$ cat config.mk
export PLATFORM = asap7
export DESIGN_NAME = pq_access_arbiter
export DESIGN_NICKNAME = d
export VERILOG_FILES = /design/src/rtl/pq_access_arbiter.sv
export SDC_FILE = /design/constraint.sdc
export NUM_CORES = 1
export LEC_CHECK = 0
export BUFFER_PORTS_ARGS = -buffer_cell BUFx2_ASAP7_75t_R
export CAP_MARGIN = 20
export CORE_MARGIN = 1.2
export CORE_UTILIZATION = 46
export CORNER = BC
export DETAILED_ROUTE_END_ITERATION = 10
export MAX_ROUTING_LAYER = M5
export PLACE_DENSITY = 0.81
export SLEW_MARGIN = 0
export SYNTH_ARGS = -nofsm -noshare
export SYNTH_HDL_FRONTEND = slang
export SYNTH_SLANG_ARGS = --single-unit
$ cat constraint.sdc
# times in ps, capacitances in fF
create_clock -name clk -period 260 [get_ports clk]
set_input_delay 26 -clock clk [delete_from_list [all_inputs] [get_ports clk]]
set_output_delay 26 -clock clk [all_outputs]
set_load 1 [all_outputs]
$ cat src/rtl/pq_access_arbiter.sv
// pq_access_arbiter
//
// Sits between NUM_REQ producers and an external priority queue.
//
// Enqueue side:
//   - A round-robin search over req_valid picks one producer per cycle.
//   - That producer's payload is tagged with its index and written to the queue.
//   - Any set valid bit enqueues the same cycle, as long as the queue is not full.
//
// Drain side:
//   - A three-state FSM (EMPTY / FETCH / VALID) pops the queue.
//   - It accounts for the queue's one-cycle registered read latency.
//   - It holds the popped entry on out_* until the consumer takes it.
//
// Ports:
//   clk, rst_n                  clock (rising edge); asynchronous active-low reset
//   req_valid/req_data/
//     req_priority              per-producer entry, payload and priority (slice i)
//   req_ready                   one-hot accept strobe back to producers
//   pq_wdata/pq_wpriority/
//     pq_enqueue, pq_full       queue write side
//   pq_dequeue, pq_rdata/
//     pq_rpriority, pq_empty    queue read side (data valid one cycle after dequeue)
//   out_valid/out_ready/
//     out_data/out_priority/
//     out_src                   drained entry to the consumer
module pq_access_arbiter #(
   parameter int NUM_REQ        = 4,
   parameter int DATA_WIDTH     = 8,
   parameter int PRIORITY_WIDTH = 3,
   parameter int SRC_WIDTH      = $clog2(NUM_REQ),
   parameter int PQ_WIDTH       = SRC_WIDTH + DATA_WIDTH
) (
   input  logic                          clk,
   input  logic                          rst_n,
   input  logic [NUM_REQ-1:0]            req_valid,
   input  logic [NUM_REQ*DATA_WIDTH-1:0] req_data,
   input  logic [NUM_REQ*PRIORITY_WIDTH-1:0] req_priority,
   output logic [NUM_REQ-1:0]            req_ready,
   output logic [PQ_WIDTH-1:0]           pq_wdata,
   output logic [PRIORITY_WIDTH-1:0]     pq_wpriority,
   output logic                          pq_enqueue,
   input  logic                          pq_full,
   output logic                          pq_dequeue,
   input  logic [PQ_WIDTH-1:0]           pq_rdata,
   input  logic [PRIORITY_WIDTH-1:0]     pq_rpriority,
   input  logic                          pq_empty,
   output logic                          out_valid,
   input  logic                          out_ready,
   output logic [DATA_WIDTH-1:0]         out_data,
   output logic [PRIORITY_WIDTH-1:0]     out_priority,
   output logic [SRC_WIDTH-1:0]          out_src
);

   typedef enum logic [1:0] {
      EMPTY = 2'd0,
      FETCH = 2'd1,
      VALID = 2'd2
   } drain_state_t;

   // ------------------------------------------------------------------
   // Enqueue side
   // ------------------------------------------------------------------
   logic [SRC_WIDTH-1:0]      rr_ptr_reg;
   logic [SRC_WIDTH-1:0]      grant_idx;
   logic [SRC_WIDTH-1:0]      scan_idx;
   logic                      grant_found;
   logic [DATA_WIDTH-1:0]     data_arr [NUM_REQ];
   logic [PRIORITY_WIDTH-1:0] prio_arr [NUM_REQ];

   genvar gi;
   generate
      for (gi = 0; gi < NUM_REQ; gi++) begin : g_req
         assign data_arr[gi]  = req_data[gi*DATA_WIDTH +: DATA_WIDTH];
         assign prio_arr[gi]  = req_priority[gi*PRIORITY_WIDTH +: PRIORITY_WIDTH];
         assign req_ready[gi] = pq_enqueue && (grant_idx == SRC_WIDTH'(gi));
      end
   endgenerate

   // Search upward from rr_ptr.
   // NUM_REQ is a power of two, so the SRC_WIDTH-bit add wraps for free.
   always_comb begin
      grant_idx   = '0;
      grant_found = 1'b0;
      scan_idx    = '0;
      for (int k = 0; k < NUM_REQ; k++) begin
         scan_idx = rr_ptr_reg + SRC_WIDTH'(k);
         if (!grant_found && req_valid[scan_idx]) begin
            grant_found = 1'b1;
            grant_idx   = scan_idx;
         end
      end
   end

   // Gating with rst_n keeps every strobe low while reset is held, not
   // just after the first clock edge of reset.
   assign pq_enqueue   = rst_n && grant_found && !pq_full;
   assign pq_wdata     = pq_enqueue ? {grant_idx, data_arr[grant_idx]} : '0;
   assign pq_wpriority = pq_enqueue ? prio_arr[grant_idx] : '0;

   always_ff @(posedge clk or negedge rst_n) begin
      if (!rst_n) begin
         rr_ptr_reg <= '0;
      end else if (pq_enqueue) begin
         rr_ptr_reg <= grant_idx + 1'b1;
      end
   end

   // ------------------------------------------------------------------
   // Drain side
   // ------------------------------------------------------------------
   drain_state_t              state_reg, state_next;
   logic                      dequeue_next;
   logic [DATA_WIDTH-1:0]     out_data_reg;
   logic [PRIORITY_WIDTH-1:0] out_priority_reg;
   logic [SRC_WIDTH-1:0]      out_src_reg;

   always_comb begin
      state_next   = state_reg;
      dequeue_next = 1'b0;
      case (state_reg)
         EMPTY: begin
            if (!pq_empty) begin
               dequeue_next = 1'b1;
               state_next   = FETCH;
            end
         end
         // Queue output becomes valid this cycle; the registers below capture it.
         FETCH: begin
            state_next = VALID;
         end
         VALID: begin
            if (out_ready) begin
               if (!pq_empty) begin
                  dequeue_next = 1'b1;
                  state_next   = FETCH;
               end else begin
                  state_next = EMPTY;
               end
            end
         end
         default: begin
            state_next = EMPTY;
         end
      endcase
   end

   assign pq_dequeue = rst_n && dequeue_next;
   assign out_valid  = (state_reg == VALID);

   always_ff @(posedge clk or negedge rst_n) begin
      if (!rst_n) begin
         state_reg <= EMPTY;
      end else begin
         state_reg <= state_next;
      end
   end

   always_ff @(posedge clk or negedge rst_n) begin
      if (!rst_n) begin
         out_data_reg     <= '0;
         out_priority_reg <= '0;
         out_src_reg      <= '0;
      end else if (state_reg == FETCH) begin
         out_data_reg     <= pq_rdata[DATA_WIDTH-1:0];
         out_src_reg      <= pq_rdata[PQ_WIDTH-1:DATA_WIDTH];
         out_priority_reg <= pq_rpriority;
      end
   end

   assign out_data     = out_data_reg;
   assign out_priority = out_priority_reg;
   assign out_src      = out_src_reg;

endmodule
$ cat asap7_excerpts/config.mk
# From asap7/config.mk (excerpt)
# A value set with ?= is a default, which the design's own settings replace.
export DONT_USE_CELLS          = *x1p*_ASAP7* *xp*_ASAP7*
export DONT_USE_CELLS          += SDF* ICG*
export IO_PLACER_H             ?= M4
export IO_PLACER_V             ?= M5
export PLACE_DENSITY ?= 0.60
export MIN_ROUTING_LAYER       ?= M2
export MIN_CLK_ROUTING_LAYER   ?= M4
export MAX_ROUTING_LAYER       ?= M7
$ cat asap7_excerpts/tech.lef
# From asap7/lef/asap7_tech_1x_201209.lef (excerpt)
LAYER M2
  TYPE ROUTING ;
  DIRECTION HORIZONTAL ;
  WIDTH 0.018 ;
  PITCH 0.045 0.036 ;
END M2
LAYER M3
  TYPE ROUTING ;
  DIRECTION VERTICAL ;
  PITCH 0.036 ;
  WIDTH 0.018 ;
END M3
LAYER M4
  TYPE ROUTING ;
  DIRECTION HORIZONTAL ;
  PITCH 0.048 ;
  WIDTH 0.024 ;
END M4
LAYER M5
  TYPE ROUTING ;
  DIRECTION VERTICAL ;
  PITCH 0.048 ;
  WIDTH 0.024 ;
END M5
LAYER M6
  TYPE ROUTING ;
  DIRECTION HORIZONTAL ;
  PITCH 0.064 ;
  WIDTH 0.032 ;
END M6
LAYER M7
  TYPE ROUTING ;
  DIRECTION VERTICAL ;
  PITCH 0.064 ;
  WIDTH 0.032 ;
  TYPE ROUTING ;
  DIRECTION VERTICAL ;
END M7
# From asap7/lef/asap7sc7p5t_28_R_1x_220121a.lef (excerpt)
SITE asap7sc7p5t
  CLASS CORE ;
  SIZE 0.054 BY 0.270 ;
END asap7sc7p5t
$ cat asap7_excerpts/setRC.tcl
# From asap7/setRC.tcl (excerpt)
# kohm/um and fF/um, for estimates until the routed wires are extracted.
set_layer_rc -layer M2 -resistance 4.62311E-02 -capacitance 1.84542E-01
set_layer_rc -layer M3 -resistance 3.63251E-02 -capacitance 1.53955E-01
set_layer_rc -layer M4 -resistance 2.03083E-02 -capacitance 1.89434E-01
set_layer_rc -layer M5 -resistance 1.93005E-02 -capacitance 1.71593E-01
set_layer_rc -layer M6 -resistance 1.18619E-02 -capacitance 1.76146E-01
set_layer_rc -layer M7 -resistance 1.25311E-02 -capacitance 1.47030E-01
set_wire_rc -signal -resistance 3.23151E-02 -capacitance 1.73323E-01
set_wire_rc -clock -resistance 5.13971E-02 -capacitance 1.44549E-01
$ cat asap7_excerpts/cells.lib
/* Parts of the Liberty data used for synthesis and timing (excerpt, values as in the source). It
   holds, for a selection of cell families, the type with the most total area after synthesis (run
   1). Some cells of the worst setup path after synthesis (run 1) are included. Some of that path's
   arcs have their delay table, in full. Of an arc's conditions, only those that set its delay on
   the path are kept. Further tables are examples, with their first few index points only. Units and
   nominal conditions, the same in each file, are given once. Everything else is left out. */
/* asap7/lib/NLDM/asap7sc7p5t_AO_RVT_FF_nldm_211120.lib.gz */
library (asap7sc7p5t_AO_RVT_FF_nldm_211120) {
  delay_model : table_lookup;
  capacitive_load_unit (1,ff);
  leakage_power_unit : "1pW";
  time_unit : "1ps";
  voltage_unit : "1V";
  input_threshold_pct_fall : 50;
  input_threshold_pct_rise : 50;
  nom_temperature : 0;
  nom_voltage : 0.77;
  output_threshold_pct_fall : 50;
  output_threshold_pct_rise : 50;
  slew_lower_threshold_pct_fall : 10;
  slew_lower_threshold_pct_rise : 10;
  slew_upper_threshold_pct_fall : 90;
  slew_upper_threshold_pct_rise : 90;
  operating_conditions (PVT_0P77V_0C) {
    process : 1;
    temperature : 0;
    voltage : 0.77;
  }
  lu_table_template (delay_template_7x7_x1) {
    variable_1 : input_net_transition;
    variable_2 : total_output_net_capacitance;
  }
  cell (AO21x1_ASAP7_75t_R) {
    area : 0.08748;
    leakage_power () {
      value : 82.0151;
    }
    pin (Y) {
      direction : output;
      function : "(A1 * A2) + (B)";
      max_capacitance : 46.08;
    }
    pin (A1) {
      direction : input;
      capacitance : 0.620008;
      rise_capacitance : 0.620008;
      fall_capacitance : 0.611597;
    }
    pin (A2) {
      direction : input;
      capacitance : 0.634173;
      rise_capacitance : 0.634173;
      fall_capacitance : 0.634001;
    }
    pin (B) {
      direction : input;
      capacitance : 0.634463;
      rise_capacitance : 0.626818;
      fall_capacitance : 0.634463;
    }
  }
  cell (AO221x1_ASAP7_75t_R) {
    area : 0.1458;
    pin (Y) {
      direction : output;
      function : "(A1 * A2) + (B1 * B2) + (C)";
      max_capacitance : 46.08;
      timing () {
        related_pin : "C";
        timing_sense : positive_unate;
        timing_type : combinational;
        when : "(A1 * !A2 * B1 * !B2)";
        cell_fall (delay_template_7x7_x1) {
          index_1 ("5, 10, 20, 40, 80, 160, 320");
          index_2 ("0.72, 1.44, 2.88, 5.76, 11.52, 23.04, 46.08");
          values ( \
            "20.9785, 23.5442, 27.8095, 35.2134, 48.896, 75.6456, 128.899", \
            "22.1031, 24.6781, 28.9409, 36.3468, 50.0355, 76.7738, 130.036", \
            "24.3661, 26.9338, 31.2034, 38.6154, 52.3054, 79.046, 132.306", \
            "28.2095, 30.8302, 35.1951, 42.6487, 56.3436, 83.0767, 136.345", \
            "34.0068, 36.7538, 41.2167, 48.8218, 62.7163, 89.6263, 142.861", \
            "42.6049, 45.5528, 50.1804, 57.9306, 71.8951, 98.8605, 152.445", \
            "55.3827, 58.6774, 63.7571, 71.9128, 86.1203, 113.055, 166.373" \
          );
        }
      }
    }
    pin (A1) {
      direction : input;
      capacitance : 0.524398;
      rise_capacitance : 0.51688;
      fall_capacitance : 0.524398;
    }
    pin (A2) {
      direction : input;
      capacitance : 0.490212;
      rise_capacitance : 0.487368;
      fall_capacitance : 0.490212;
    }
    pin (B1) {
      direction : input;
      capacitance : 0.570435;
      rise_capacitance : 0.570421;
      fall_capacitance : 0.570435;
    }
    pin (B2) {
      direction : input;
      capacitance : 0.537586;
      rise_capacitance : 0.537586;
      fall_capacitance : 0.532511;
    }
    pin (C) {
      direction : input;
      capacitance : 0.534412;
      rise_capacitance : 0.526688;
      fall_capacitance : 0.534412;
    }
  }
}
/* asap7/lib/NLDM/asap7sc7p5t_OA_RVT_FF_nldm_211120.lib.gz */
library (asap7sc7p5t_OA_RVT_FF_nldm_211120) {
  power_lut_template (power_template_7x7_x1) {
    variable_1 : input_transition_time;
    variable_2 : total_output_net_capacitance;
  }
  cell (OA211x2_ASAP7_75t_R) {
    area : 0.11664;
    leakage_power () {
      value : 109.87;
    }
    pin (Y) {
      direction : output;
      function : "(A1 * B * C) + (A2 * B * C)";
      max_capacitance : 92.16;
      internal_power () {
        related_pin : "C";
        when : "(!A1 * A2 * B)";
        rise_power (power_template_7x7_x1) {
          index_1 ("5, 10");
          index_2 ("1.44, 2.88, 5.76");
          values ( \
            "0.241871, 0.248194, 0.257926", \
            "0.239628, 0.245737, 0.255553" \
          );
        }
      }
    }
    pin (A1) {
      direction : input;
      capacitance : 0.541166;
      rise_capacitance : 0.536639;
      fall_capacitance : 0.541166;
    }
    pin (A2) {
      direction : input;
      capacitance : 0.570419;
      rise_capacitance : 0.570067;
      fall_capacitance : 0.570419;
    }
    pin (B) {
      direction : input;
      capacitance : 0.437017;
      rise_capacitance : 0.437017;
      fall_capacitance : 0.430291;
    }
    pin (C) {
      direction : input;
      capacitance : 0.447261;
      rise_capacitance : 0.447261;
      fall_capacitance : 0.439142;
    }
  }
}
/* asap7/lib/NLDM/asap7sc7p5t_SIMPLE_RVT_FF_nldm_211120.lib.gz */
library (asap7sc7p5t_SIMPLE_RVT_FF_nldm_250407) {
  lu_table_template (delay_template_7x7) {
    variable_1 : input_net_transition;
    variable_2 : total_output_net_capacitance;
  }
  cell (AND3x1_ASAP7_75t_R) {
    area : 0.08748;
    pin (Y) {
      direction : output;
      function : "(A * B * C)";
      max_capacitance : 46.08;
      timing () {
        related_pin : "A";
        timing_sense : positive_unate;
        timing_type : combinational;
        cell_fall (delay_template_7x7) {
          index_1 ("5, 10, 20, 40, 80, 160, 320");
          index_2 ("0.72, 1.44, 2.88, 5.76, 11.52, 23.04, 46.08");
          values ( \
            "10.2643, 12.181, 15.6693, 22.3972, 35.7342, 62.3396, 115.561", \
            "11.8677, 13.7837, 17.2888, 24.019, 37.3569, 63.9926, 117.178", \
            "14.2767, 16.2625, 19.8274, 26.5819, 39.934, 66.5519, 119.776", \
            "17.5378, 19.602, 23.245, 30.0465, 43.4388, 70.0801, 123.268", \
            "21.8646, 24.0818, 27.8221, 34.6348, 48.0665, 74.7831, 128.002", \
            "27.556, 30.0225, 34.002, 40.9646, 54.3476, 81.0568, 134.278", \
            "34.7785, 37.6748, 42.1804, 49.4959, 62.9972, 89.7097, 142.949" \
          );
        }
      }
    }
    pin (A) {
      direction : input;
      capacitance : 0.653322;
      rise_capacitance : 0.652422;
      fall_capacitance : 0.653322;
    }
    pin (B) {
      direction : input;
      capacitance : 0.612447;
      rise_capacitance : 0.612447;
      fall_capacitance : 0.601276;
    }
    pin (C) {
      direction : input;
      capacitance : 0.645417;
      rise_capacitance : 0.645417;
      fall_capacitance : 0.633478;
    }
  }
}
/* asap7/lib/NLDM/asap7sc7p5t_SEQ_RVT_FF_nldm_220123.lib */
library (asap7sc7p5t_SEQ_RVT_FF_nldm_220123) {
  lu_table_template (delay_template_7x7) {
    variable_1 : input_net_transition;
    variable_2 : total_output_net_capacitance;
  }
  power_lut_template (passive_power_template_7x1) {
    variable_1 : input_transition_time;
  }
  cell (DFFASRHQNx1_ASAP7_75t_R) {
    area : 0.37908;
    leakage_power () {
      value : 190.671;
    }
    pin (QN) {
      direction : output;
      function : "IQN";
      max_capacitance : 46.08;
      timing () {
        related_pin : "CLK";
        timing_sense : non_unate;
        timing_type : rising_edge;
        cell_fall (delay_template_7x7) {
          index_1 ("5, 10, 20, 40, 80, 160, 320");
          index_2 ("0.72, 1.44, 2.88, 5.76, 11.52, 23.04, 46.08");
          values ( \
            "36.5224, 40.4407, 46.7566, 56.3899, 71.9257, 99.6584, 153.253", \
            "38.0546, 41.9779, 48.2945, 57.9249, 73.4601, 101.169, 154.744", \
            "40.8568, 44.7739, 51.0991, 60.73, 76.2625, 103.966, 157.508", \
            "45.0069, 48.9207, 55.2367, 64.8754, 80.4174, 108.155, 161.747", \
            "50.5199, 54.4289, 60.7485, 70.3828, 85.9414, 113.695, 167.257", \
            "57.7569, 61.6462, 67.9493, 77.5765, 93.1119, 120.851, 174.49", \
            "66.8251, 70.6945, 76.9778, 86.5942, 102.135, 129.85, 183.41" \
          );
        }
      }
    }
    pin (CLK) {
      direction : input;
      capacitance : 0.503152;
      rise_capacitance : 0.503152;
      fall_capacitance : 0.502958;
      internal_power () {
        when : "(!D * !RESETN * !SETN * !QN)";
        rise_power (passive_power_template_7x1) {
          index_1 ("5, 10");
          values ( \
            "0.3345, 0.32966" \
          );
        }
      }
    }
    pin (D) {
      direction : input;
      capacitance : 0.623429;
      rise_capacitance : 0.623429;
      fall_capacitance : 0.620511;
    }
    pin (RESETN) {
      direction : input;
      capacitance : 0.802909;
      rise_capacitance : 0.802909;
      fall_capacitance : 0.800303;
    }
    pin (SETN) {
      direction : input;
      capacitance : 1.16446;
      rise_capacitance : 1.16211;
      fall_capacitance : 1.16446;
    }
    ff (IQN,IQNN) {
      clear : "!SETN";
      clocked_on : "CLK";
      next_state : "!D";
      preset : "!RESETN";
    }
  }
}
Yosys cells after proc, flatten, opt, wreduce, memory -nomap -nowiden

Index checks and enable logic that the tools add are counted.

Add/sub/neg operators: 4
Magnitude comparators: 5
Equality and inequality tests: 7
Mux-type cells: 31
Bitwise gates (word level): 1
Reduce and logical (&&, ||, !) cells: 17

Operators by type and width:

| kind                                                                     | count |
|---|---|
| 8-bit binary-select mux with 2-bit select                                | 1 |
| 8-bit 2-to-1 mux                                                         | 2 |
| 2-bit by 3-bit < comparator with 1-bit output (second input constant)    | 4 |
| 2-bit 2-to-1 mux                                                         | 6 |
| 1-bit 2-to-1 mux                                                         | 11 |
| 1-bit logical AND                                                        | 10 |
| 10-bit 2-to-1 mux                                                        | 1 |
| 3-bit 2-to-1 mux                                                         | 3 |
| 1-bit binary-select mux with 2-bit select                                | 4 |
| 3-bit binary-select mux with 2-bit select                                | 1 |
| 2-bit == test (second input constant)                                    | 3 |
| 2-bit case mux with 3 select lines                                       | 1 |
| 2-bit by 1-bit adder with 2-bit output (second input constant)           | 2 |
| 2-bit adder (second input constant)                                      | 2 |
| 2-bit by 1-bit == test with 1-bit output (second input constant)         | 2 |
| 1-bit zero test                                                          | 4 |
| 2-bit zero test                                                          | 2 |
| 3-bit >= comparator (second input constant)                              | 1 |
| 2-bit NOT with 3-bit output                                              | 1 |
| 2-bit by 1-bit inequality test with 1-bit output (second input constant) | 1 |
| 2-bit inequality test (second input constant)                            | 1 |
| 1-bit case mux with 2 select lines                                       | 1 |
| 2-bit AND reduction                                                      | 1 |

Register bits after elaboration: 17
Input bits: 66
Output and inout bits: 33

Longest topological paths before layout

Gate-level depths: netlist (run 1).

Depth after elaboration: 17
Mapped depth: 8

Least setup slack after synthesis (run 1)

OpenSTA, ideal clock, no wires.

Path type: reg-to-output
Start point: reg rr_ptr_reg[1]
End point: out pq_wdata[4]
Data arrival time: 196.2 ps
Path slack: 37.8 ps
Cell stages (with the launch flop): 8
Path buffers: 2
Cell sequence: DFFASRHQNx1 AND3x1 AO221x1 BUFx6f OR3x2 BUFx6f AO21x1 AO221x2

Longest elaborated chain between the ends: 17

Ends and longest elaborated chain:

| item                                                                                            | line | source |
|---|---|---|
| from (decl)                                                                                     | 64   | `logic [SRC_WIDTH-1:0] rr_ptr_reg;` |
| from (signal assigned)                                                                          | 105  | `rr_ptr_reg <= grant_idx + 1'b1;` |
| parallel branches: the longest is 16 deep, another holds 2-bit by 1-bit adder with 2-bit output | --   |  |
| 10-bit 2-to-1 mux *                                                                             | 98   | `assign pq_wdata = pq_enqueue ? {grant_idx, data_arr[grant_idx]} : '0;` |
| to (decl)                                                                                       | 40   | `output logic [PQ_WIDTH-1:0] pq_wdata,` |

Every way passes the cells marked *. The select of a mux whose other input is x is not followed.

Worst setup path in the final report (run 1)

Start point: reg rr_ptr_reg[1]
End point: out pq_wdata[5]

Same word-level chain as after synthesis.

The excerpt's cells in the synthesized netlist (run 1)

Cells by type:

| library cell                  | count | area of all instances (sq um) |
|---|---|---|
| DFFASRHQNx1                   | 17    | 6.444 |
| OA211x2                       | 16    | 1.866 |
| AO21x1                        | 20    | 1.750 |
| AND3x1                        | 7     | 0.612 |
| AO221x1                       | 3     | 0.437 |
| types not in the excerpt (22) | 116   | 11.329 |
| all cells                     | 179   | 22.439 |

Worst setup path after synthesis (run 1), arc by arc

OpenSTA, ideal clock, no wires.

Path type: reg-to-output
Clock arrival at the launching flip-flop: 0.0 ps

Arc by arc:

| library cell | timing arc | edges        | slew at the input (ps) | load capacitance (fF) | cell delay (ps) |
|---|---|---|---|---|---|
| DFFASRHQNx1  | CLK -> QN  | rise -> fall | 0.0                    | 5.17                  | 52.9 |
| AND3x1       | A -> Y     | fall -> fall | 37.7                   | 0.53                  | 16.6 |
| AO221x1      | C -> Y     | fall -> fall | 6.1                    | 1.33                  | 23.4 |
| BUFx6f       | A -> Y     | fall -> fall | 12.1                   | 8.74                  | 17.1 |
| OR3x2        | C -> Y     | fall -> fall | 10.9                   | 3.76                  | 29.8 |
| BUFx6f       | A -> Y     | fall -> fall | 16.1                   | 6.73                  | 17.3 |
| AO21x1       | A2 -> Y    | fall -> fall | 9.3                    | 0.49                  | 14.0 |
| AO221x2      | A2 -> Y    | fall -> fall | 6.1                    | 1.00                  | 25.0 |

Data arrival time: 196.2 ps
Required time: 234.0 ps
Path slack: 37.8 ps

==> impl_results.md, run 1 <==
* Critical path peak fanout at 7
* Die area at 88.1 µm²
* Final wirelength at around 630 µm
* FILL cells at 268
* Wl on M2 at 234 µm
* Wire per inst at 1.82 µm
* M3 WL at 268 µm
* Root Driver: BUFx2
* Simple-Gate Fraction of Synth Area at 0.244
* Hold Fails Final Rpt at 0
* Failing checks: setup timing
* Clock latency on the worst-skew pair at 33 ps
* Gpl congestion at 0.655
* Share of cells above drive strength 1 at 0.534
* Setup Skew at 1.86 ps
* Number of max-cap violations at 0
* Final worst path period share at 1.00
* Worst Hold Path Cells at 2
* Die W at 9.38 µm
* Final setup fails at 1
* Register area at roughly 6.4 µm²
* RSZ-0062 raised after global routing: yes
* Worst-margin pin slew at 50.9 ps
* H-tree depth at 1
* Placement Setup Slack at 26.5 ps
* Multi-input gate area at 13.6 µm²
* WP data required at 234 ps
* Largest net degree at the start of global routing at 23
* Total core area at 46.7 µm²
* Number of clock sinks at 17
* Compound-Gate Fraction of Synth Area at 0.357
* Total gr overflow at 0
* Mapped Area at 22.4 µm²
* Peak supply drop at about 4.0 mV
* TritonRoute pass-1 iters at 3
* Post-synth cell types at 27
* Hold WS at approximately 2 ps
* Adder-cell share of the synthesized area at 0
* Clock-pin transition on the worst setup and hold timing paths at 24 ps
* R2r worst-path depth at 6
* Worst Setup Start Kind: flip-flop
* Fin nets at 365
* Fmax at 3850 MHz
* Wire length on M4 at 81 µm
* Xor-xnor portion of the synthesized cell area at 0
* # DRC at 0
* Status: complete, but fails checks
* Normalized max-slew margin at 0.841
* Number of port buffers at between 90 and 100
* Number of global-route vias before repair at 2,036
* Sequential share of the synthesized area at 0.287
* Worst reg2reg setup slack at 66 ps
* Setup ws final at -0.0565 ps
* N_diodes at 0
* Setup CP Type: reg -> out
* Io pins at between 90 and 100
* DIE HEIGHT at 9.38 µm
* Leak pwr at 17.2 nW
* Starting Density at 0.481
* Synthesized area per cell at 0.125 µm²
* Power Density at 20,000 nW/µm²
* Vias/cell at between 6 and 7
* Antenna-violating nets left at 0
* Row count at 25
* Post-Synthesis Cells at 179
* Final min period at 260 ps
* Seq cells post-synth at 17
* Max Slew Vio Count at 0
* First-pass GRT wire length at 969 µm
* Worst Hold Class: in -> reg
* Total CTS buffers at 3
* Largest register FFs at 8
* Critical Path AT at 234 ps
* Area growth syn-to-layout at 43.7%
* Total global-route track usage at 0.110
* HPWL after DPL at 503 µm
* Largest family of logic cells by synthesized area: compound AO/OA/AOI/OAI gates
* 1st-iter DRT viols at 52
* Clk buf depth at 2
* Element type at the critical path end: output pin
* Via Count at roughly 2.3k
* Syn. warnings at 1
* CTS tree: done
-- worst max-delay path, cell delays in order, from the launching register on --
cell         delay [ps]
DFFASRHQNx1          48
BUFx3                19
AND3x1               11
AO221x1              29
OR3x2                35
AO21x1               18
AO221x2              25
BUFx3                13
-- where the power goes --
group | total, mW | internal [mW] | switching (mW)
sequential | 0.170 | 0.142 | 0.0281
clock | 0.0748 | 0.0415 | 0.0332
combinational | 0.401 | 0.214 | 0.187
total | 0.646 | 0.397 | 0.249
-- logic make-up (layout without fill, tap and decap cells) --
kind of cell	count (synthesis)	count (layout)
compound gates	64	64
simple gates	59	60
buf+inv	38	140
flops	17	17
other cells	1	17
-- cells in the final DEF (no fill, tap or decap) --
master	Yosys	routed
DFFASRHQNx1	17	17
OR2x2	1	1
NAND2x1	2	2
BUFx6f	4	2
AO22x1	8	8
AOI221x1	1	1
OA211x2	16	16
AO221x2	4	4
OR3x1	7	8
AND3x1	7	7
BUFx12	0	1
AND3x2	1	1
BUFx3	0	14
OAI21x1	1	1
AND2x2	9	9
AND4x1	15	15
TIEHIx1	1	17
OR3x2	1	1
AO221x1	3	3
INVx1	24	24
OA21x2	3	3
OA31x2	7	7
BUFx2	8	99
AO21x1	20	20
NOR2x1	14	14
AOI21x1	1	1
AND2x4	1	1
OR4x1	1	1
-- Yosys cell counts (all sizes together) --
master	number	area share
AND2	10	0.042
AND3	8	0.032
AND4	15	0.068
AO21	20	0.078
AO22	8	0.047
AO221	7	0.048
AOI21	1	0.0052
AOI221	1	0.0091
BUF	14	0.062
DFFASRHQN	17	0.29
INV	24	0.047
NAND2	2	0.0078
NOR2	14	0.055
OA21	3	0.014
OA211	16	0.083
OA31	7	0.068
OAI21	1	0.0052
OR2	1	0.0039
OR3	8	0.032
OR4	1	0.0045
TIEHI	1	0.0019
-- cell type report --
cell class              instances  area share
well taps                      50      0.0452
repair buffers                112       0.264
flip-flops and latches         17       0.200
multi-input cells             124       0.421
clock buffers                   4      0.0140
tie cells                      17      0.0231
inverters                      24      0.0325
-- routing by layer --
| metal | GRT usage | vias to the layer above | share of wire |
|---|---|---|---|
| M1 | - | 879 | - |
| M2 | 0.208 | 1146 | 0.37 |
| M3 | 0.145 | 206 | 0.42 |
| M4 | 0.0259 | 61 | 0.13 |
| M5 | 0.0347 | 0 | 0.077 |
| M6 | - | 0 | 0 |
| M7 | - | - | 0 |
-- metrics by stage --
stage	instance area [µm²]	setup TNS (ps)	total power, mW	cells	util
after floorplan	23.1	0	0.456	195	-
after global placement	30.9	0	0.541	335	0.662
after detailed placement	30.9	0	0.544	335	0.662
after CTS	31.9	-0.391	0.644	344	0.684
after global routing	32.3	-69.7	0.672	348	0.691
final	32.3	-0.0565	0.646	348	0.691
-- final timing paths --
path                                                start                         to
worst min register to register  rr_ptr_reg[0]$_DFFE_PN0P_  rr_ptr_reg[0]$_DFFE_PN0P_
max in group asynchronous                           rst_n    out_data[5]$_DFFE_PN0P_
worst max-delay path            rr_ptr_reg[1]$_DFFE_PN0P_                pq_wdata[5]
worst max register to register  rr_ptr_reg[1]$_DFFE_PN0P_  rr_ptr_reg[1]$_DFFE_PN0P_
worst min-delay path                          pq_rdata[1]    out_data[1]$_DFFE_PN0P_
min in group asynchronous                           rst_n    out_data[2]$_DFFE_PN0P_
-- what timing repair did --
item	4_1_cts	5_1_grt
hold buffers	0	3
hold endpoints to repair	0	3
gates cloned	1	0
pin swaps	2	3
resized for setup	4	2
setup endpoints to repair	11	11
setup buffers	4	1
Power figures use the tool's default switching activity.
==> inputs of run 2 (changes only) <==
--- a/config.mk
+++ b/config.mk
@@ -5,14 +5,14 @@
 export SDC_FILE = /design/constraint.sdc
 export NUM_CORES = 1
 export LEC_CHECK = 0
-export BUFFER_PORTS_ARGS = -buffer_cell BUFx2_ASAP7_75t_R
 export CAP_MARGIN = 20
 export CORE_MARGIN = 1.2
-export CORE_UTILIZATION = 46
+export CORE_UTILIZATION = 55
 export CORNER = BC
 export DETAILED_ROUTE_END_ITERATION = 10
+export DONT_BUFFER_PORTS = 1
 export MAX_ROUTING_LAYER = M5
-export PLACE_DENSITY = 0.81
+export PLACE_DENSITY = 0.72
 export SLEW_MARGIN = 0
 export SYNTH_ARGS = -nofsm -noshare
 export SYNTH_HDL_FRONTEND = slang
==> run 2 against run 1 <==
  * The flow now finishes without violations
  * Non-clock buffer count fell by 90
  * Power fell by 15%
  * Fmax rose by 2.4%
  * Flip-flop and latch count did not move
  * Cell count fell by 27%
  * Global-route usage rose by 0.44 points
  * Design area fell by 22%
  * Routed wire length fell by 9.1%
  * First-iteration DRC count fell by 33%
  * Hold slack improved by 1.1 ps
  * Sequential power barely moved
  * Critical path type unchanged
  * Critical endpoint is now pq_wdata[6]
  * Largest power group unchanged
  * Highest routed layer unchanged
==> impl_results.md, run 2 (synthesis results as in run 1) <==
* Status: finished clean
* Worst Hold Class: in -> reg
* DP Area at 23.4 µm² (-24%)
* Largest register FFs at 8 (unchanged)
* Post-Layout Inst Area at 25.3 µm² (-22%)
* Row count at 23 (-8.0%)
* Total gr overflow at 0 (unchanged)
* Peak supply drop at 6.92 mV (+72%)
* Hold Fails Final Rpt at 0 (unchanged)
* DP Cell Count at 231 (-31%)
* Number of clock sinks at 17 (unchanged)
* Leak pwr at 12.5 nW (-27%)
* Post-route insts no fill at 253 (-27%)
* Share of cells above drive strength 1 at 0.333 (-0.200)
* Clk buf depth at 2 (unchanged)
* Final worst path period share at 0.976 (-0.0238)
* Final min period at 254 ps (-6.18 ps)
* Post-CTS sizing at 0 (-4)
* 1st-iter DRT viols at 35 (-33%)
* Wire per inst at 2.28 µm (+25%)
* DIE HEIGHT at 8.79 µm (-6.4%)
* Antenna-violating nets left at 0 (unchanged)
* RSZ-0062 raised after global routing: no
* Area growth syn-to-layout at 12.6%
* TritonRoute pass-1 iters at 2 (-1)
* Gpl congestion at 0.628 (-4.2%)
* Hold WS at 3.04 ps (+1.08 ps)
* Total CTS buffers at 3 (unchanged)
* Critical Path AT at 228 ps (-6 ps)
* Overall Power at 551 µW (-15%)
* Die area at 77.2 µm² (-12%)
* Power Density at 21,800 nW/µm² (+8.8%)
* WP data required at 234 ps (about the same)
* Final wirelength at 576 µm (-9.1%)
* FILL cells at 198 (-26%)
* Root Driver: BUFx2
* Setup CP Type: reg -> out
* Placement Setup Slack at 35.6 ps (+9.13 ps)
* Die W at 8.79 µm (-6.4%)
* Final setup fails at 0 (-1)
* Setup_tns at 0 ps (+0.0565 ps)
* Normalized max-slew margin at 0.474 (-0.367)
* Fin nets at 274 (-25%)
* # DRC at 0 (unchanged)
* Number of max-cap violations at 0 (unchanged)
* Fin util at 0.644 (-0.0473)
* Max Slew Vio Count at 0 (unchanged)
* Io pins at 99 (unchanged)
* Number of port buffers at 0 (-100%)
* Total global-route track usage at 0.114 (+0.00442)
* CTS tree: done
* Worst-margin pin slew at 168 ps (+117 ps)
* Setup ws final at 6.12 ps (+6.18 ps)
* Critical path peak fanout at 14 (+7)
* Vias/cell at 7.59 (+15%)
* Register area at 6.44 µm² (unchanged)
* H-tree depth at 1 (unchanged)
* Setup Skew at 1.72 ps (-0.145 ps)
* N_diodes at 0 (unchanged)
* Clock-pin transition on the worst setup and hold timing paths at 23 ps (about the same)
* Largest net degree at the start of global routing at 28 (+22%)
* Via Count at 1,920 (-16%)
* Element type at the critical path end: output pin
* Starting Density at 0.572 (+0.0910)
* HPWL after DPL at 469 µm (-6.8%)
* First-pass GRT wire length at 865 µm (-11%)
* Fmax at 3940 MHz (+2.4%)
* Number of global-route vias before repair at 1,740 (-15%)
* Commonest cells after routing, fill and taps aside: INVx1 (24), AO21x1 (20), BUFx2 (20), DFFASRHQNx1 (17), TIEHIx1 (17)
* Commonest non-fill, non-tap cell in the layout: INVx1
* Worst Setup Start Kind: flip-flop
* Total core area at 39.2 µm² (-16%)
* Clock latency on the worst-skew pair at 32 ps (about the same)
* Multi-input gate area at 13.5 µm² (-0.64%)
[run 2: final cells by class]
cell class | instances | share of cell area
Sequential cell | 17 | 0.255
Multi-Input combinational cell | 123 | 0.534
Tap cell | 46 | 0.0531
Tie cell | 17 | 0.0294
Inverter | 24 | 0.0415
Clock buffer | 4 | 0.0179
Timing Repair Buffer | 22 | 0.0687
[run 2: worst max-delay path: stages (launching register included)]
cell         delay, ps
DFFASRHQNx1         49
BUFx6f              19
AND3x1              13
AO221x1             25
OR3x2               40
AO21x1              21
AO221x2             26
[run 2: final timing paths]
path / startpoint / cells after the start / slack, ps / to
max in group asynchronous: rst_n / 2 / 240 / out_data[2]$_DFFE_PN0P_
max reg2reg: rr_ptr_reg[0]$_DFFE_PN0P_ / 6 / 62 / rr_ptr_reg[1]$_DFFE_PN0P_
min reg2reg: state_reg[1]$_DFFE_PN0P_ / 1 / 53 / state_reg[0]$_DFFE_PN0P_
max: rr_ptr_reg[0]$_DFFE_PN0P_ / 6 / 6 / pq_wdata[6]
min in group asynchronous: rst_n / 2 / 9 / out_data[1]$_DFFE_PN0P_
min: pq_rdata[0] / 2 / 3 / out_data[0]$_DFFE_PN0P_
[run 2: timing repair]
item,4_1_cts,5_1_grt
hold buffers,16,1
endpoints found under the setup margin,4,0
endpoints found under the hold margin,31,1
setup buffers,1,0
[run 2: where the power goes]
part	internal [mW]	total [mW]	switching, mW
Sequential	0.142	0.170	0.0276
Combinational	0.146	0.309	0.163
Clock	0.0415	0.0721	0.0306
Total	0.330	0.551	0.221
[run 2: routing by layer]
layer  routed length [µm]  vias to the layer above  GRT usage
M1                      -                      695          -
M2                    183                      957      0.178
M3                    230                      216      0.147
M4                    113                       52     0.0672
M5                     49                        0     0.0439
M6                      0                        0          -
M7                      0                        -          -
==> inputs of run 3 (changes only) <==
--- a/config.mk
+++ b/config.mk
@@ -9,6 +9,7 @@
 export CORE_MARGIN = 1.2
 export CORE_UTILIZATION = 55
 export CORNER = BC
+export CTS_BUF_LIST = BUFx8_ASAP7_75t_R
 export DETAILED_ROUTE_END_ITERATION = 10
 export DONT_BUFFER_PORTS = 1
 export MAX_ROUTING_LAYER = M5
==> constraint.sdc (replaced) <==
# times in ps, capacitances in fF
create_clock -name clk -period 270 [get_ports clk]
set_input_delay 27 -clock clk [delete_from_list [all_inputs] [get_ports clk]]
set_output_delay 27 -clock clk [all_outputs]
set_load 1 [all_outputs]
==> run 3 against run 2 <==
  * Power fell by 1.4%
  * The flow now finishes with violations (hold timing)
  * First-iteration DRC count rose by 17%
  * Clock power rose by 15%
  * Die area did not move
  * Critical path depth fell by 1
  * Combinational power fell by 6%
  * Global-route usage rose by 0.40 points
  * Critical path type unchanged
  * Non-clock buffer count fell by 4
  * Design area fell by 0.69%
  * Sequential power barely moved
  * Core utilization fell by 0.45 points
  * Register-to-register slack barely moved
==> impl_results.md, run 3 (synthesis results as in run 1) <==
* Status: complete, but fails checks
* Failing checks: hold timing
* Final worst path period share at 0.966
* Post-route insts no fill at 249 (-1.6%)
* Final min period at around 260 ps
* TritonRoute pass-1 iters at 4 (+2)
* N_diodes at 0 (unchanged)
* CTS tree: done
* Gpl congestion at 0.618 (-1.6%)
* Setup ws final at 9.13 ps (+3.01 ps)
* Via Count at 1,855 (-3.4%)
* Number of global-route vias before repair at 1,759 (+1.1%)
* Row count at 23 (unchanged)
* Vias/cell at 7.45 (-1.8%)
* Critical path peak fanout at 14 (unchanged)
* 1st-iter DRT viols at 41 (+17%)
* Fin nets at 270 (-1.5%)
* Power Density at 21,600 nW/µm² (-0.70%)
* Starting Density at 0.572 (unchanged)
* Setup_tns at 0 ps (unchanged)
* Setup CP Type: reg -> out
* Largest register FFs at 8 (unchanged)
* Io pins at 99 (unchanged)
* Area growth syn-to-layout at 11.8%
* Normalized max-slew margin at 0.771 (+0.298)
* Critical Path AT at 234 ps (+6 ps)
* Die area at 77.2 µm² (unchanged)
* Clock-pin transition on the worst setup and hold timing paths at 11 ps (-12 ps)
* Total CTS buffers at 3 (unchanged)
* Clk buf depth at 2 (unchanged)
* Largest net degree at the start of global routing at 28 (unchanged)
* Hold WS at -0.627 ps (-3.67 ps)
* Total gr overflow at 0 (unchanged)
* DP Cell Count at 229 (-0.87%)
* Antenna-violating nets left at 0 (unchanged)
* Number of clock sinks at 17 (unchanged)
* # DRC at 0 (unchanged)
* FILL cells at 205 (+3.5%)
* Clock latency on the worst-skew pair at 33 ps (about the same)
* Final setup fails at 0 (unchanged)
* DIE HEIGHT at 8.79 µm (unchanged)
* First-pass GRT wire length at 884 µm (+2.2%)
* Peak supply drop at 6.65 mV (-3.9%)
* Share of cells above drive strength 1 at 0.325 (-0.00821)
* Leak pwr at 12.4 nW (-0.48%)
* Commonest cells after routing, fill and taps aside: INVx1 (24), AO21x1 (20), DFFASRHQNx1 (17), TIEHIx1 (17), OA211x2 (16)
* Total global-route track usage at 0.118 (+0.00401)
* Setup Skew at 0.961 ps (-0.759 ps)
* Root Driver: BUFx8
* Number of port buffers at 0 (unchanged)
* WP data required at 243 ps (+9 ps)
* Worst-margin pin slew at 73.1 ps (-95.2 ps)
* Placement Setup Slack at 39.6 ps (+3.98 ps)
* Hold Fails Final Rpt at 2 (+2)
* Commonest non-fill, non-tap cell in the layout: INVx1
* Worst Setup Start Kind: flip-flop
* Worst Hold Class: in -> async
* Final wirelength at 589 µm (+2.3%)
* Max Slew Vio Count at 0 (unchanged)
* Total core area at 39.2 µm² (unchanged)
* Element type at the critical path end: output pin
* Number of max-cap violations at 0 (unchanged)
* H-tree depth at 1 (unchanged)
* HPWL after DPL at 479 µm (+2.1%)
* Wire per inst at 2.37 µm (+3.9%)
* Fmax at 3830 MHz
* Die W at 8.79 µm (unchanged)
* RSZ-0062 raised after global routing: no
-- run 3: cell count changes in the layout (fill, tap and decap cells not counted) --
| cell | change |
|---|---|
| BUFx2 | -5 |
| BUFx8 | +3 |
| BUFx3 | -2 |
| AND4x1 | -1 |
| AND4x2 | +1 |
| BUFx12 | -1 |
| INVx2 | +1 |
-- run 3: per-layer routing --
metal,GRT usage,wire (µm),vias to the layer above
M1,-,-,687
M2,0.178,178,936
M3,0.155,245,178
M4,0.0704,111,54
M5,0.0478,54,0
M6,-,0,0
M7,-,0,-
-- run 3: path summary, 6_finish.rpt --
check,startpoint,to,slack (ps),cells past startpoint
setup / recovery,rr_ptr_reg[0]$_DFFE_PN0P_,pq_wdata[6],9,5
hold / removal,rst_n,out_data[3]$_DFFE_PN0P_,-0.6,1
setup reg to reg,rr_ptr_reg[0]$_DFFE_PN0P_,rr_ptr_reg[1]$_DFFE_PN0P_,63,5
hold reg to reg,state_reg[1]$_DFFE_PN0P_,state_reg[0]$_DFFE_PN0P_,53,1
max in group asynchronous,rst_n,out_data[4]$_DFFE_PN0P_,260,1
min in group clk,out_ready,state_reg[0]$_DFFE_PN0P_,3,1
-- run 3: critical path: stages, from the launching register on --
cell and delay (ps):
DFFASRHQNx1 60, INVx1 14, AND3x1 31, OR3x2 46
AO21x1 21, AO221x2 26
-- run 3: report_power, final --
group          switching (mW)  internal, mW  total, mW
sequential             0.0305         0.138      0.168
combinational           0.155         0.137      0.292
clock                  0.0315        0.0515     0.0829
-- run 3: layout make-up --
cell class	count	area (µm²)	area share
clock buffer	3	0.525	0.0209
timing repair buffer	18	1.41	0.0564
clock inverter	1	0.0583	0.00232
multi-input combinational	123	13.5	0.539
inverter	24	1.05	0.0418
tap	46	1.34	0.0535
tie	17	0.744	0.0296
sequential	17	6.44	0.257
-- run 3: metrics by stage --
step                      instance area [µm²]  utilization  total power [mW]
after global placement                   23.3        0.593             0.438
after floorplan                          23.1            -             0.439
after detailed placement                 23.3        0.593             0.444
final                                    25.1        0.640             0.543
after CTS                                24.9        0.634             0.533
after global routing                     25.1        0.640             0.563
-- run 3: repair_timing --
action,4_1_cts,5_1_grt
setup buffers,0,1
hold buffers,14,1
setup endpoints to repair,0,7
gates resized for setup,0,1
hold endpoints to repair,30,1
